--- src/rtl/uart_pkg.sv ---
// Shared UART definitions: transmit state encoding, parity-mode constants and
// the baud counter width helper used by both the TX and RX paths.
package uart_pkg;

   typedef enum logic [2:0] {
      IDLE   = 3'd0,
      START  = 3'd1,
      DATA   = 3'd2,
      PARITY = 3'd3,
      STOP   = 3'd4
   } tx_state_e;

   localparam logic PARITY_MODE_EVEN = 1'b0;
   localparam logic PARITY_MODE_ODD  = 1'b1;

   // A counter for 0..clks_per_bit-1 needs at least one bit even when clks_per_bit is 2.
   function automatic int baud_cnt_width(input int clks_per_bit);
      return (clks_per_bit > 2) ? $clog2(clks_per_bit) : 1;
   endfunction

endpackage

--- src/rtl/uart_baud_tick.sv ---
// Bit-period counter: counts 0..CLKS_PER_BIT-1 while enabled and flags the
// last cycle of each bit period. Held at zero when disabled or cleared.
module uart_baud_tick
   import uart_pkg::*;
#(
   parameter int CLKS_PER_BIT = 868,
   parameter int CW           = baud_cnt_width(CLKS_PER_BIT)
) (
   input  logic          clk,
   input  logic          rst,
   input  logic          en,
   input  logic          clr,
   output logic          bit_end,
   output logic [CW-1:0] count
);

   localparam logic [CW-1:0] LAST = CW'(CLKS_PER_BIT - 1);

   assign bit_end = en && (count == LAST);

   always_ff @(posedge clk) begin
      if (!rst) begin
         count <= '0;
      end else if (clr || !en || bit_end) begin
         count <= '0;
      end else begin
         count <= count + CW'(1);
      end
   end

endmodule

--- src/rtl/uart_tx_ctrl.sv ---
// UART transmitter: accepts one word per frame over valid/ready and serialises
// it as start bit, data LSB-first, optional parity and one or two stop bits.
module uart_tx_ctrl
   import uart_pkg::*;
#(
   parameter int CLKS_PER_BIT = 868,
   parameter int DATA_BITS    = 8,
   parameter int PARITY_EN    = 0,
   parameter int PARITY_ODD   = 0,
   parameter int STOP_BITS    = 1
) (
   input  logic                 clk,
   input  logic                 rst,
   input  logic [DATA_BITS-1:0] tx_data,
   input  logic                 tx_valid,
   output logic                 tx_ready,
   output logic                 tx,
   output logic                 busy,
   output logic                 done
);

   localparam int            CW        = baud_cnt_width(CLKS_PER_BIT);
   localparam logic [CW-1:0] BAUD_LAST = CW'(CLKS_PER_BIT - 1);
   localparam logic [3:0]    LAST_BIT  = 4'(DATA_BITS - 1);
   localparam logic          LAST_STOP = 1'(STOP_BITS - 1);
   localparam logic          ODD_SENSE = (PARITY_ODD != 0) ? PARITY_MODE_ODD : PARITY_MODE_EVEN;

   tx_state_e            state;
   tx_state_e            state_nx;
   logic [DATA_BITS-1:0] shift;
   logic [DATA_BITS-1:0] shift_nx;
   logic [3:0]           bit_idx;
   logic [3:0]           bit_idx_nx;
   logic                 stop_cnt;
   logic                 stop_cnt_nx;
   logic                 parity;
   logic                 parity_nx;
   logic                 tx_nx;
   logic                 ready_nx;
   logic                 accept;
   logic                 bit_end;
   logic [CW-1:0]        baud_count;

   // Handshake: a word transfers on a rising edge where tx_valid and tx_ready are
   // both high; tx_ready is high only in IDLE, and tx_valid may drop unaccepted.
   assign accept = tx_valid && tx_ready;
   assign busy   = (state != IDLE);
   assign done   = rst && (state == STOP) && (stop_cnt == LAST_STOP) && (baud_count == BAUD_LAST);

   uart_baud_tick #(
      .CLKS_PER_BIT (CLKS_PER_BIT),
      .CW           (CW)
   ) u_baud (
      .clk     (clk),
      .rst     (rst),
      .en      (busy),
      .clr     (accept),
      .bit_end (bit_end),
      .count   (baud_count)
   );

   always_comb begin
      state_nx    = state;
      shift_nx    = shift;
      bit_idx_nx  = bit_idx;
      stop_cnt_nx = stop_cnt;
      parity_nx   = parity;

      case (state)
         IDLE: begin
            if (accept) begin
               state_nx    = START;
               shift_nx    = tx_data;
               bit_idx_nx  = '0;
               stop_cnt_nx = 1'b0;
               parity_nx   = (^tx_data) ^ ODD_SENSE;
            end
         end
         START: begin
            if (bit_end) state_nx = DATA;
         end
         DATA: begin
            if (bit_end) begin
               shift_nx = shift >> 1;
               if (bit_idx == LAST_BIT) begin
                  bit_idx_nx = '0;
                  state_nx   = (PARITY_EN != 0) ? PARITY : STOP;
               end else begin
                  bit_idx_nx = bit_idx + 4'd1;
               end
            end
         end
         PARITY: begin
            if (bit_end) state_nx = STOP;
         end
         STOP: begin
            if (bit_end) begin
               if (stop_cnt == LAST_STOP) begin
                  state_nx = IDLE;
               end else begin
                  stop_cnt_nx = stop_cnt + 1'b1;
               end
            end
         end
         default: state_nx = IDLE;
      endcase

      // tx is registered from the level the next state will drive, so it only
      // moves on bit boundaries.
      case (state_nx)
         START:   tx_nx = 1'b0;
         DATA:    tx_nx = shift_nx[0];
         PARITY:  tx_nx = parity_nx;
         default: tx_nx = 1'b1;
      endcase

      ready_nx = (state_nx == IDLE);
   end

   always_ff @(posedge clk) begin
      if (!rst) begin
         state    <= IDLE;
         shift    <= '0;
         bit_idx  <= '0;
         stop_cnt <= 1'b0;
         parity   <= 1'b0;
         tx       <= 1'b1;
         tx_ready <= 1'b0;
      end else begin
         state    <= state_nx;
         shift    <= shift_nx;
         bit_idx  <= bit_idx_nx;
         stop_cnt <= stop_cnt_nx;
         parity   <= parity_nx;
         tx       <= tx_nx;
         tx_ready <= ready_nx;
      end
   end

endmodule
--- config.mk ---
export PLATFORM = asap7
export DESIGN_NAME = uart_tx_ctrl
export DESIGN_NICKNAME = d
export VERILOG_FILES = /design/src/rtl/uart_pkg.sv /design/src/rtl/uart_baud_tick.sv /design/src/rtl/uart_tx_ctrl.sv
export SDC_FILE = /design/constraint.sdc
export NUM_CORES = 1
export LEC_CHECK = 0
export ABC_CLOCK_PERIOD_IN_PS = 680
export CAP_MARGIN = 40
export CORE_MARGIN = 1
export CORE_UTILIZATION = 64
export CORNER = WC
export CTS_BUF_LIST = BUFx8_ASAP7_75t_R
export CTS_CLUSTER_DIAMETER = 30
export CTS_CLUSTER_SIZE = 14
export DETAILED_ROUTE_END_ITERATION = 8
export DONT_BUFFER_PORTS = 1
export GPL_ROUTABILITY_DRIVEN = 0
export PLACE_DENSITY = 0.82
export SETUP_SLACK_MARGIN = 40.0
export SLEW_MARGIN = 40
export SYNTH_ARGS = -nofsm -noshare
export SYNTH_HDL_FRONTEND = slang
export SYNTH_HIERARCHICAL = 1
export SYNTH_MINIMUM_KEEP_SIZE = 0
export SYNTH_SLANG_ARGS = --single-unit
--- constraint.sdc ---
# times in ps, capacitances in fF
create_clock -name clk -period 680 [get_ports clk]
set_input_delay 68 -clock clk [delete_from_list [all_inputs] [get_ports clk]]
set_output_delay 68 -clock clk [all_outputs]
set_load 1 [all_outputs]
==> impl_metrics.tcl, run 1 <==
set metrics [dict create \
    status "complete, no violations" \
    drive_gt1_share_pct 25.0 \
    required_ps 740 \
    portBuffers 0 \
    insertion_delay_ps 67 \
    grtUsagem2_pct 16.4 \
    grt_pass1_wl_um 611 \
    cts_htree_levels 1 \
    cts_setup_buffers 0 \
    grt_pass1_vias 1394 \
    busiest_layer "M2" \
    max_slew_margin_pct 53.5 \
    rr_worst_depth 8 \
    arrival_ps 642 \
    drv_slew 0 \
    final_cell_count_no_fill 226 \
    pre_cts_ws_ps 106 \
    cp-start-kind "flop" \
    io_pins 15 \
    grt_max_degree 19 \
    syn_nets 203 \
    synth_area_leader_cell "DFFHQNx1" \
    post_synth_instance_area_sq_um 23.2 \
    cts_made_buffers 3 \
    timing.final.ws_setup_ps 97.7 \
    drc 0 \
    utilization_pct 70.1 \
    vdd_ir_drop_max_mv 1.36 \
    rr_startpoint "u_baud/count[0]$_SDFF_PP0_" \
    crit_slowest_cell "DFFHQNx1" \
    area_delta_synth_final_pct 1.89 \
    ctsResizeCount 0 \
    fin_skew_ps 4.57 \
    hold_path_class "primary input to flop" \
    fin_setup_tns_ps 0 \
    min-delay-start "rst" \
    post-route-period-util_pct 85.6 \
    crit_type "flop to flop" \
    grt_util_m4_pct 2.01 \
    drt-total-wl_um 347 \
    firstDrtPassIters 2 \
    drt_iter0_drc 30 \
    die_w_um 8.02 \
    rr_endpoint "bit_idx[3]$_SDFFE_PN0P_" \
    cts_sinks 28 \
    cp_top_family "simple AND/OR/NAND/NOR gates" \
    max_cap_violations 0 \
    start_util_pct 68.8 \
    dp_cells 223 \
    grt_setup_unrepaired "false" \
    wire_per_inst_um 1.54 \
    synth_cell_type_count 30 \
    m3_usage_pct 13.9 \
    whs_endpoint "tx_ready$_SDFF_PN0_" \
    final_antenna_net_count 0 \
    nets 197 \
    fmax_ghz 1.72 \
    placed_area_sq_um 23.1 \
    ys_ff_latch 28 \
    design_area_sq_um 23.6 \
    syn_inst 192 \
    hold_viol 0 \
    overflow 0 \
    p_per_area_nw_per_um2 3090 \
    synth.avg_cell_area_sq_um 0.121 \
    rows 21 \
    path_buf_inv 2 \
    synth_top_area_share_pct 35.2 \
    yosysSeqAreaShare_pct 35.2 \
    hpwl_um 266 \
    cts_hold_buf 0 \
    fin_crit_ps 582 \
    max_slew.worst_pin.slew_ps 149 \
    vias 1505 \
    diodes 0 \
    die_y_um 8.02 \
    cts_tree "built" \
    core_sq_um 33.7 \
    synth_area_leaders "DFFHQNx1, OA21x2, INVx1" \
    cp_slowest_stage_delay_ps 106 \
    ys_warn_count 33 \
    leakage_nw 294 \
    setup_violations 0 \
    clk_path_buf_depth 2 \
    hold_depth 1 \
    rrSetupSlack_ps 98 \
    cp_max_fo 10 \
    clkTransAtPathRegs_ps 28 \
    dieArea_sq_um 64.3 \
    cp-end-kind "flop" \
    cts_root_buf "BUFx8" \
    vias_per_cell 6.66 \
    grt_util_all_layers_pct 7.01 \
    path_cells "OR4x1 > OR5x1 > NOR2x1 > AND2x2 > BUFx2 > AO21x1 > INVx1 > OA211x2" \
]
## state kept, by name, summed over array words and instances (netlist names)
| signal | count |
|---|---|
| parity | 1 |
| tx | 1 |
| u_baud/count | 10 |
| shift | 8 |
| state | 3 |
| bit_idx | 4 |
| tx_ready | 1 |
## where the power goes
group / internal [mW] / switching, mW / total, mW
Combinational: 0.00520 / 0.00383 / 0.00923
Clock: 0.0118 / 0.0109 / 0.0227
Sequential: 0.0400 / 0.000951 / 0.0410
## cell usage in the layout (no fill, tap or decap), types with 2 or more instances in the layout
master	instances
DFFHQNx1	28
NAND2x1	11
BUFx8	3
OA211x2	3
OR2x2	2
INVx1	35
AND3x1	14
AND5x1	3
NOR2x1	15
OR4x1	5
AND4x1	3
XNOR2x2	7
AND2x2	7
OR3x1	7
OR5x1	2
AO21x1	5
OA21x2	16
XOR2x2	3
AO32x1	6
## metrics by stage
step / hold slack (ps) / total power, mW
after CTS: 1.21 / 0.0732
final: 1.16 / 0.0730
after global placement: 73.4 / 0.0516
after detailed placement: 73.9 / 0.0517
after floorplan: 70.9 / 0.0519
after global routing: 0.628 / 0.0748
## cell type report
class | instances | area [sq um]
flip-flops and latches | 28 | 8.16
well taps | 42 | 1.22
repair buffers | 1 | 0.0729
inverters | 36 | 1.59
multi-input cells | 116 | 12.0
fillers | 188 | 10.1
clock buffers | 3 | 0.525
## Yosys cell counts
cell	count
OA21x2	16
NAND2x2	1
OR4x1	5
BUFx4f	1
INVx1	35
XOR2x2	3
AND5x1	3
XNOR2x2	7
AO22x1	1
OA211x2	3
BUFx2	5
AND4x1	3
OR3x1	7
INVx2	1
AO21x1	5
OR5x1	2
BUFx8	1
OAI21x1	1
BUFx6f	5
AO221x1	1
AO32x1	6
DFFHQNx1	28
OR5x2	1
AND3x1	14
AND2x2	7
OR2x2	2
NOR2x1	15
AOI21x1	1
NAND2x1	11
AO31x2	1
## routing by layer
metal / vias to the layer above / routed length (um)
M1: 621 / -
M2: 788 / 137
M3: 86 / 169
M4: 10 / 32
M5: 0 / 7
M6: 0 / 0
M7: - / 0
## logic make-up (layout without fill, tap and decap cells)
logic type / count (synthesis) / after routing / synth area share (%)
DFF: 28 / 28 / 35.2
xor gates and xnor gates: 10 / 10 / 6.92
buffers and inverters: 48 / 40 / 12.8
AOI/OAI and AO/OA: 35 / 35 / 16.7
and+or+nand+nor: 71 / 71 / 28.4
## worst max-delay path by stage
stage | start | to | slack, ps | depth (start not counted)
after global routing | u_baud/count[0]$_SDFF_PP0_ | bit_idx[3]$_SDFFE_PN0P_ | 82 | 8
after CTS | u_baud/count[0]$_SDFF_PP0_ | bit_idx[3]$_SDFFE_PN0P_ | 102 | 8
after detailed placement | u_baud/count[0]$_SDFF_PP0_ | bit_idx[3]$_SDFFE_PN0P_ | 106 | 8
after floorplan | u_baud/count[0]$_SDFF_PP0_ | tx$_SDFF_PN1_ | 115 | 10
final | u_baud/count[0]$_SDFF_PP0_ | bit_idx[3]$_SDFFE_PN0P_ | 98 | 8
after global placement | u_baud/count[0]$_SDFF_PP0_ | bit_idx[3]$_SDFFE_PN0P_ | 113 | 8
Note: power is estimated with default switching activity, not from simulation.
==> inputs of run 2 (changes only) <==
GPL_TIMING_DRIVEN = 0   (was not set)
==> run 2 against run 1 <==
Net effect:
- sequential power hardly changed
- clock power hardly changed
- flip-flop and latch count stayed put
- sequential share of layout area is 2.0 points lower
- highest routed layer unchanged
- routed wire length is 6.3% higher
- fmax is 1.9% lower
- first-iteration DRC count is 23% higher
- largest cell class unchanged
- total power is 1.7% higher
==> impl_metrics.tcl, run 2 (same netlist as run 1, synthesis figures left out) <==
set metrics [dict create \
    path_buf_inv 2 \
    crit_type "flop to flop" \
    vias_per_cell 6.49 \
    diodes 0 \
    largest_registers "u_baud/count: 10 flops, shift: 8 flops, bit_idx: 4 flops" \
    timing.final.ws_setup_ps 86.6 \
    core_sq_um 33.7 \
    cp_top_family "simple AND/OR/NAND/NOR gates" \
    clkTransAtPathRegs_ps 26 \
    grt_pass1_wl_um 617 \
    cts_setup_buffers 0 \
    pre_cts_ws_ps 90.9 \
    fin_crit_ps 593 \
    cts_sinks 28 \
    dieArea_sq_um 64.3 \
    post-route-period-util_pct 87.3 \
    p_per_area_nw_per_um2 2960 \
    cts_htree_levels 1 \
    grt_pass1_vias 1475 \
    path_cells "OR4x1 > OR5x1 > NOR2x1 > AND2x2 > BUFx4f > INVx1 > OR5x1 > AND4x1 > OA211x2 > OR4x1" \
    final_common_cell "INVx1" \
    cp_max_fo 8 \
    wire_per_inst_um 1.54 \
    drv_slew 0 \
    required_ps 740 \
    clk_path_buf_depth 2 \
    max_slew_margin_pct 73.8 \
    arrival_ps 654 \
    cp-end-kind "flop" \
    setup_violations 0 \
    cts_made_buffers 3 \
    hold_viol 0 \
    grt_setup_unrepaired "false" \
    cp_slowest_stage_delay_ps 107 \
    insertion_delay_ps 65 \
    fin_skew_ps 2.54 \
    rows 21 \
    leakage_nw 339 \
    die_w_um 8.02 \
    vias 1551 \
    holdWs_ps 21.3 \
    cts_root_buf "BUFx8" \
    top_register "u_baud/count" \
    drive_gt1_share_pct 29.9 \
    grt_max_degree 15 \
    vdd_ir_drop_max_mv 1.17 \
    fin_setup_tns_ps 0 \
    n_fill_cell 184 \
    grt_util_all_layers_pct 7.14 \
    io_pins 15 \
    start_util_pct 68.8 \
    die_y_um 8.02 \
    final_cell_mix "INVx1, DFFHQNx1, OA21x2" \
    hold_path_class "primary input to flop" \
    nets 210 \
    area_delta_synth_final_pct 8.18 \
    crit_slowest_cell "DFFHQNx1" \
    portBuffers 0 \
    max_cap_violations 0 \
    overflow 0 \
    cts_tree "built" \
    status "complete, no violations" \
    drc 0 \
    drt_iter0_drc 37 \
    final_antenna_net_count 0 \
    max_slew.worst_pin.slew_ps 83.9 \
    fmax_ghz 1.69 \
    drt-total-wl_um 369 \
    largest_reg_flops 10 \
    firstDrtPassIters 3 \
    hpwl_um 284 \
    cp-start-kind "flop" \
]
run 2: cell count changes in the layout (fill, tap and decap cells not counted):
cell | before | now
BUFx2 | 1 | 7
BUFx6f | 0 | 5
BUFx4f | 0 | 1
BUFx8 | 3 | 4
run 2: report_power, final:
| group | switching [mW] | internal (mW) | total, mW |
|---|---|---|---|
| logic | 0.00448 | 0.00601 | 0.0108 |
| registers | 0.000703 | 0.0401 | 0.0408 |
| clock network | 0.0108 | 0.0118 | 0.0227 |
| total | 0.0160 | 0.0579 | 0.0742 |
run 2: per-layer routing:
metal	up-vias	wire, um	global-route usage, %
M7	-	0	0
M6	0	0	0
M5	0	10	2.37
M4	11	37	2.14
M3	74	180	14.5
M2	819	141	15.8
M1	647	-	-
run 2: final timing paths:
check | start | endpoint | slack (ps) | cells after the start
min reg2reg | shift[7]$_SDFFE_PN0P_ | shift[7]$_SDFFE_PN0P_ | 106 | 2
max | u_baud/count[0]$_SDFF_PP0_ | tx$_SDFF_PN1_ | 87 | 10
max reg2reg | u_baud/count[0]$_SDFF_PP0_ | tx$_SDFF_PN1_ | 87 | 10
min | rst | state[2]$_SDFF_PN0_ | 21 | 2
run 2: stage by stage:
| stage | cells | util, % | total power, mW | instance area, sq um |
|---|---|---|---|---|
| 5_1_grt | 239 | 74.5 | 0.0760 | 25.1 |
| 4_1_cts | 238 | 74.2 | 0.0742 | 25.0 |
| 3_5_place_dp | 234 | 72.5 | 0.0528 | 24.4 |
| 2_1_floorplan | 192 | - | 0.0519 | 23.2 |
| 3_3_place_gp | 234 | 72.5 | 0.0527 | 24.4 |
| 6_report | 239 | 74.5 | 0.0742 | 25.1 |
run 2: worst register-to-register path, delay by kind of cell, from the launching register on:
family,cells,stage delay (ps)
and+or+nand+nor,7,384
DFF,1,107
buffers and inverters,2,51
AOI/OAI and AO/OA,1,47
run 2: cell type report:
cell class / count / area [sq um] / share of cell area, %
Multi-Input combinational cell: 116 / 12.0 / 48.0
Sequential cell: 28 / 8.16 / 32.6
Inverter: 36 / 1.59 / 6.34
Buffer: 12 / 1.39 / 5.52
Tap cell: 42 / 1.22 / 4.88
Clock buffer: 3 / 0.525 / 2.09
Timing Repair Buffer: 2 / 0.146 / 0.581
run 2: timing repair:
action / 4_1_cts / 5_1_grt
resized for setup: 0 / 0
endpoints found under the hold margin: 1 / 2
hold buffers: 1 / 1
==> inputs of run 3 (changes only) <==
SYNTH_HIERARCHICAL = not set   (was 1)
SYNTH_MINIMUM_KEEP_SIZE = not set   (was 0)
==> run 3 against run 2 <==
Net effect:
- clock power increased by 19%
- sequential power about the same
- worst hold slack got worse by 11 ps
- total power increased by 4.9%
- critical path depth decreased by 6
- worst setup slack improved by 130 ps
- count of clock-buffer cells in the layout increased by 1
- global-route usage increased by 0.22 points
- combinational power decreased by 7%
- first-iteration DRC count increased by 19%
- largest cell class unchanged
==> impl_metrics.tcl, run 3 <==
set metrics [dict create \
    status "complete, no violations" \
    area_delta_synth_final_pct 9.20 \
    nets 182 \
    seqPwrFrac_pct 52.4 \
    hold_viol 0 \
    overflow 0 \
    drv_slew 0 \
    cp-end-kind "output port" \
    required_ps 612 \
    dieArea_sq_um 61.2 \
    crit_type "flop to output port" \
    ys_ff_latch 28 \
    grt_setup_unrepaired "false" \
    cp-start-kind "flop" \
    hpwl_um 263 \
    leakage_nw 293 \
    ys_warn_count 1 \
    synth_adder_area_share_pct 0 \
    die_y_um 7.82 \
    synth.avg_cell_area_sq_um 0.132 \
    drive_gt1_share_pct 28.2 \
    vdd_ir_drop_max_mv 2.70 \
    post-synth-top-count-cell "DFFHQNx1" \
    fin_crit_ps 461 \
    yosys-top-cells-count "DFFHQNx1, INVx1, NAND2x1" \
    diodes 0 \
    async_flop_share_pct 0 \
    grt_max_degree 16 \
    hold_path_class "primary input to flop" \
    final_antenna_net_count 0 \
    cts_htree_levels 1 \
    firstDrtPassIters 2 \
    cp_slowest_stage_delay_ps 110 \
    insertion_delay_ps 67 \
    max_slew.worst_pin.slew_ps 94.6 \
    cp_max_fo 8 \
    path_cells "OR4x1 > NOR2x2 > AND2x2 > AND3x1" \
    final_cell_mix "DFFHQNx1, INVx1, NAND2x1" \
    synthSimpleGateAreaFrac_pct 32.0 \
    arrival_ps 393 \
    rows 21 \
    power_frac_comb_pct 12.9 \
    cts_root_buf "BUFx8" \
    yosysSeqAreaShare_pct 37.6 \
    largest_reg_flops 10 \
    die_w_um 7.82 \
    synth_xor_area_share_pct 7.39 \
    crit_slowest_cell "DFFHQNx1" \
    netSwitchingFraction_pct 21.3 \
    largest_registers "u_baud.count: 10 flops, shift: 8 flops, bit_idx: 4 flops" \
    synth_comb_area_leader "simple AND/OR/NAND/NOR gates" \
    io_pins 15 \
    drt_iter0_drc 44 \
    top_register "u_baud.count" \
    fin_skew_ps 3.95 \
    clkTransAtPathRegs_ps 29 \
    synth_area_leaders "DFFHQNx1, NAND2x1, AND3x1" \
    drt-total-wl_um 341 \
    fin_setup_tns_ps 0 \
    syn_nets 176 \
    p_sw_mw 0.0166 \
    vias 1407 \
    max_slew_margin_pct 70.4 \
    max_cap_violations 0 \
    grt_util_all_layers_pct 7.36 \
    power_frac_clock_pct 34.8 \
    setup_violations 0 \
    post_synth_instance_area_sq_um 21.7 \
    fmax_ghz 2.17 \
    wire_per_inst_um 1.61 \
    internal_power_mw 0.0610 \
    core_sq_um 32.8 \
    grt_pass1_vias 1360 \
    p_per_area_nw_per_um2 3280 \
    portBuffers 0 \
    syn_inst 165 \
    grt_pass1_wl_um 575 \
    synth_cell_type_count 31 \
    synth_compound_area_share_pct 16.9 \
    synth_top_area_share_pct 37.6 \
    vias_per_cell 6.64 \
    yosys_most_used_dff "DFFHQNx1" \
    drc 0 \
    synth_area_leader_cell "DFFHQNx1" \
    post-route-period-util_pct 67.8 \
    start_util_pct 66.3 \
    cts_tree "built" \
    holdWs_ps 9.95 \
    final_common_cell "DFFHQNx1" \
    clk_path_buf_depth 2 \
    cts_sinks 28 \
    cts_made_buffers 3 \
]
run 3: final timing paths:
| path | slack (ps) | from | endpoint | cells past startpoint |
|---|---|---|---|---|
| max reg2reg | 251 | state[1]$_SDFF_PN0_ | bit_idx[2]$_SDFFE_PN0P_ | 7 |
| min reg2reg | 96 | parity$_SDFF_PN0_ | parity$_SDFF_PN0_ | 2 |
| min | 10 | tx_data[7] | shift[7]$_SDFFE_PN0P_ | 2 |
| max | 219 | u_baud.count[0]$_SDFF_PP0_ | done | 4 |
run 3: through the flow:
step,instance area [sq um],std cells,power [mW],setup slack [ps],utilization (%)
CTS,23.7,212,0.0781,219,72.4
finish,23.7,212,0.0779,219,72.4
global route,23.7,212,0.0797,205,72.4
detailed placement,22.9,207,0.0521,247,70.0
floorplan,21.7,165,0.0513,266,-
global placement,22.9,207,0.0520,248,70.0
run 3: final cells by class:
type                       count  area, sq um
multi-input combinational    115         12.2
fill                         191         9.05
sequential                    28         8.16
tap                           42         1.22
clock buffer                   4        0.700
inverter                      16        0.700
buffer                         6        0.612
timing repair buffer           1       0.0729
run 3: cell families (layout without fill, tap and decap cells):
family	count (synthesis)	after routing
DFF	28	28
AOI/OAI and AO/OA	31	31
xor gates and xnor gates	10	10
and+or+nand+nor	74	74
buffers and inverters	22	27
run 3: power groups by stage:
stage,sequential (mW),combinational (mW),clock [mW]
floorplan,0.0421,0.00921,0
global placement,0.0421,0.00986,0
detailed placement,0.0422,0.00991,0
CTS,0.0408,0.0101,0.0272
global route,0.0408,0.0105,0.0284
finish,0.0408,0.0100,0.0271
run 3: metal layers:
layer,routed length [um],GRT usage [%],vias up
M7,0,0,-
M6,0,0,0
M5,8,1.80,0
M4,35,3.06,8
M3,162,15.1,72
M2,135,16.0,742
M1,-,-,585
run 3: repair_timing:
| action | in CTS | in global routing |
|---|---|---|
| setup endpoints to repair | 0 | 0 |
| hold buffers | 1 | 0 |
| hold endpoints to repair | 2 | 0 |
| setup buffers | 0 | 0 |
| gates resized for setup | 0 | 0 |
run 3: worst max-delay path, delay by kind of cell, from the launching register on:
family / cells / cell delay [ps]
AND/OR/NAND/NOR: 4 / 217
flip-flops: 1 / 110
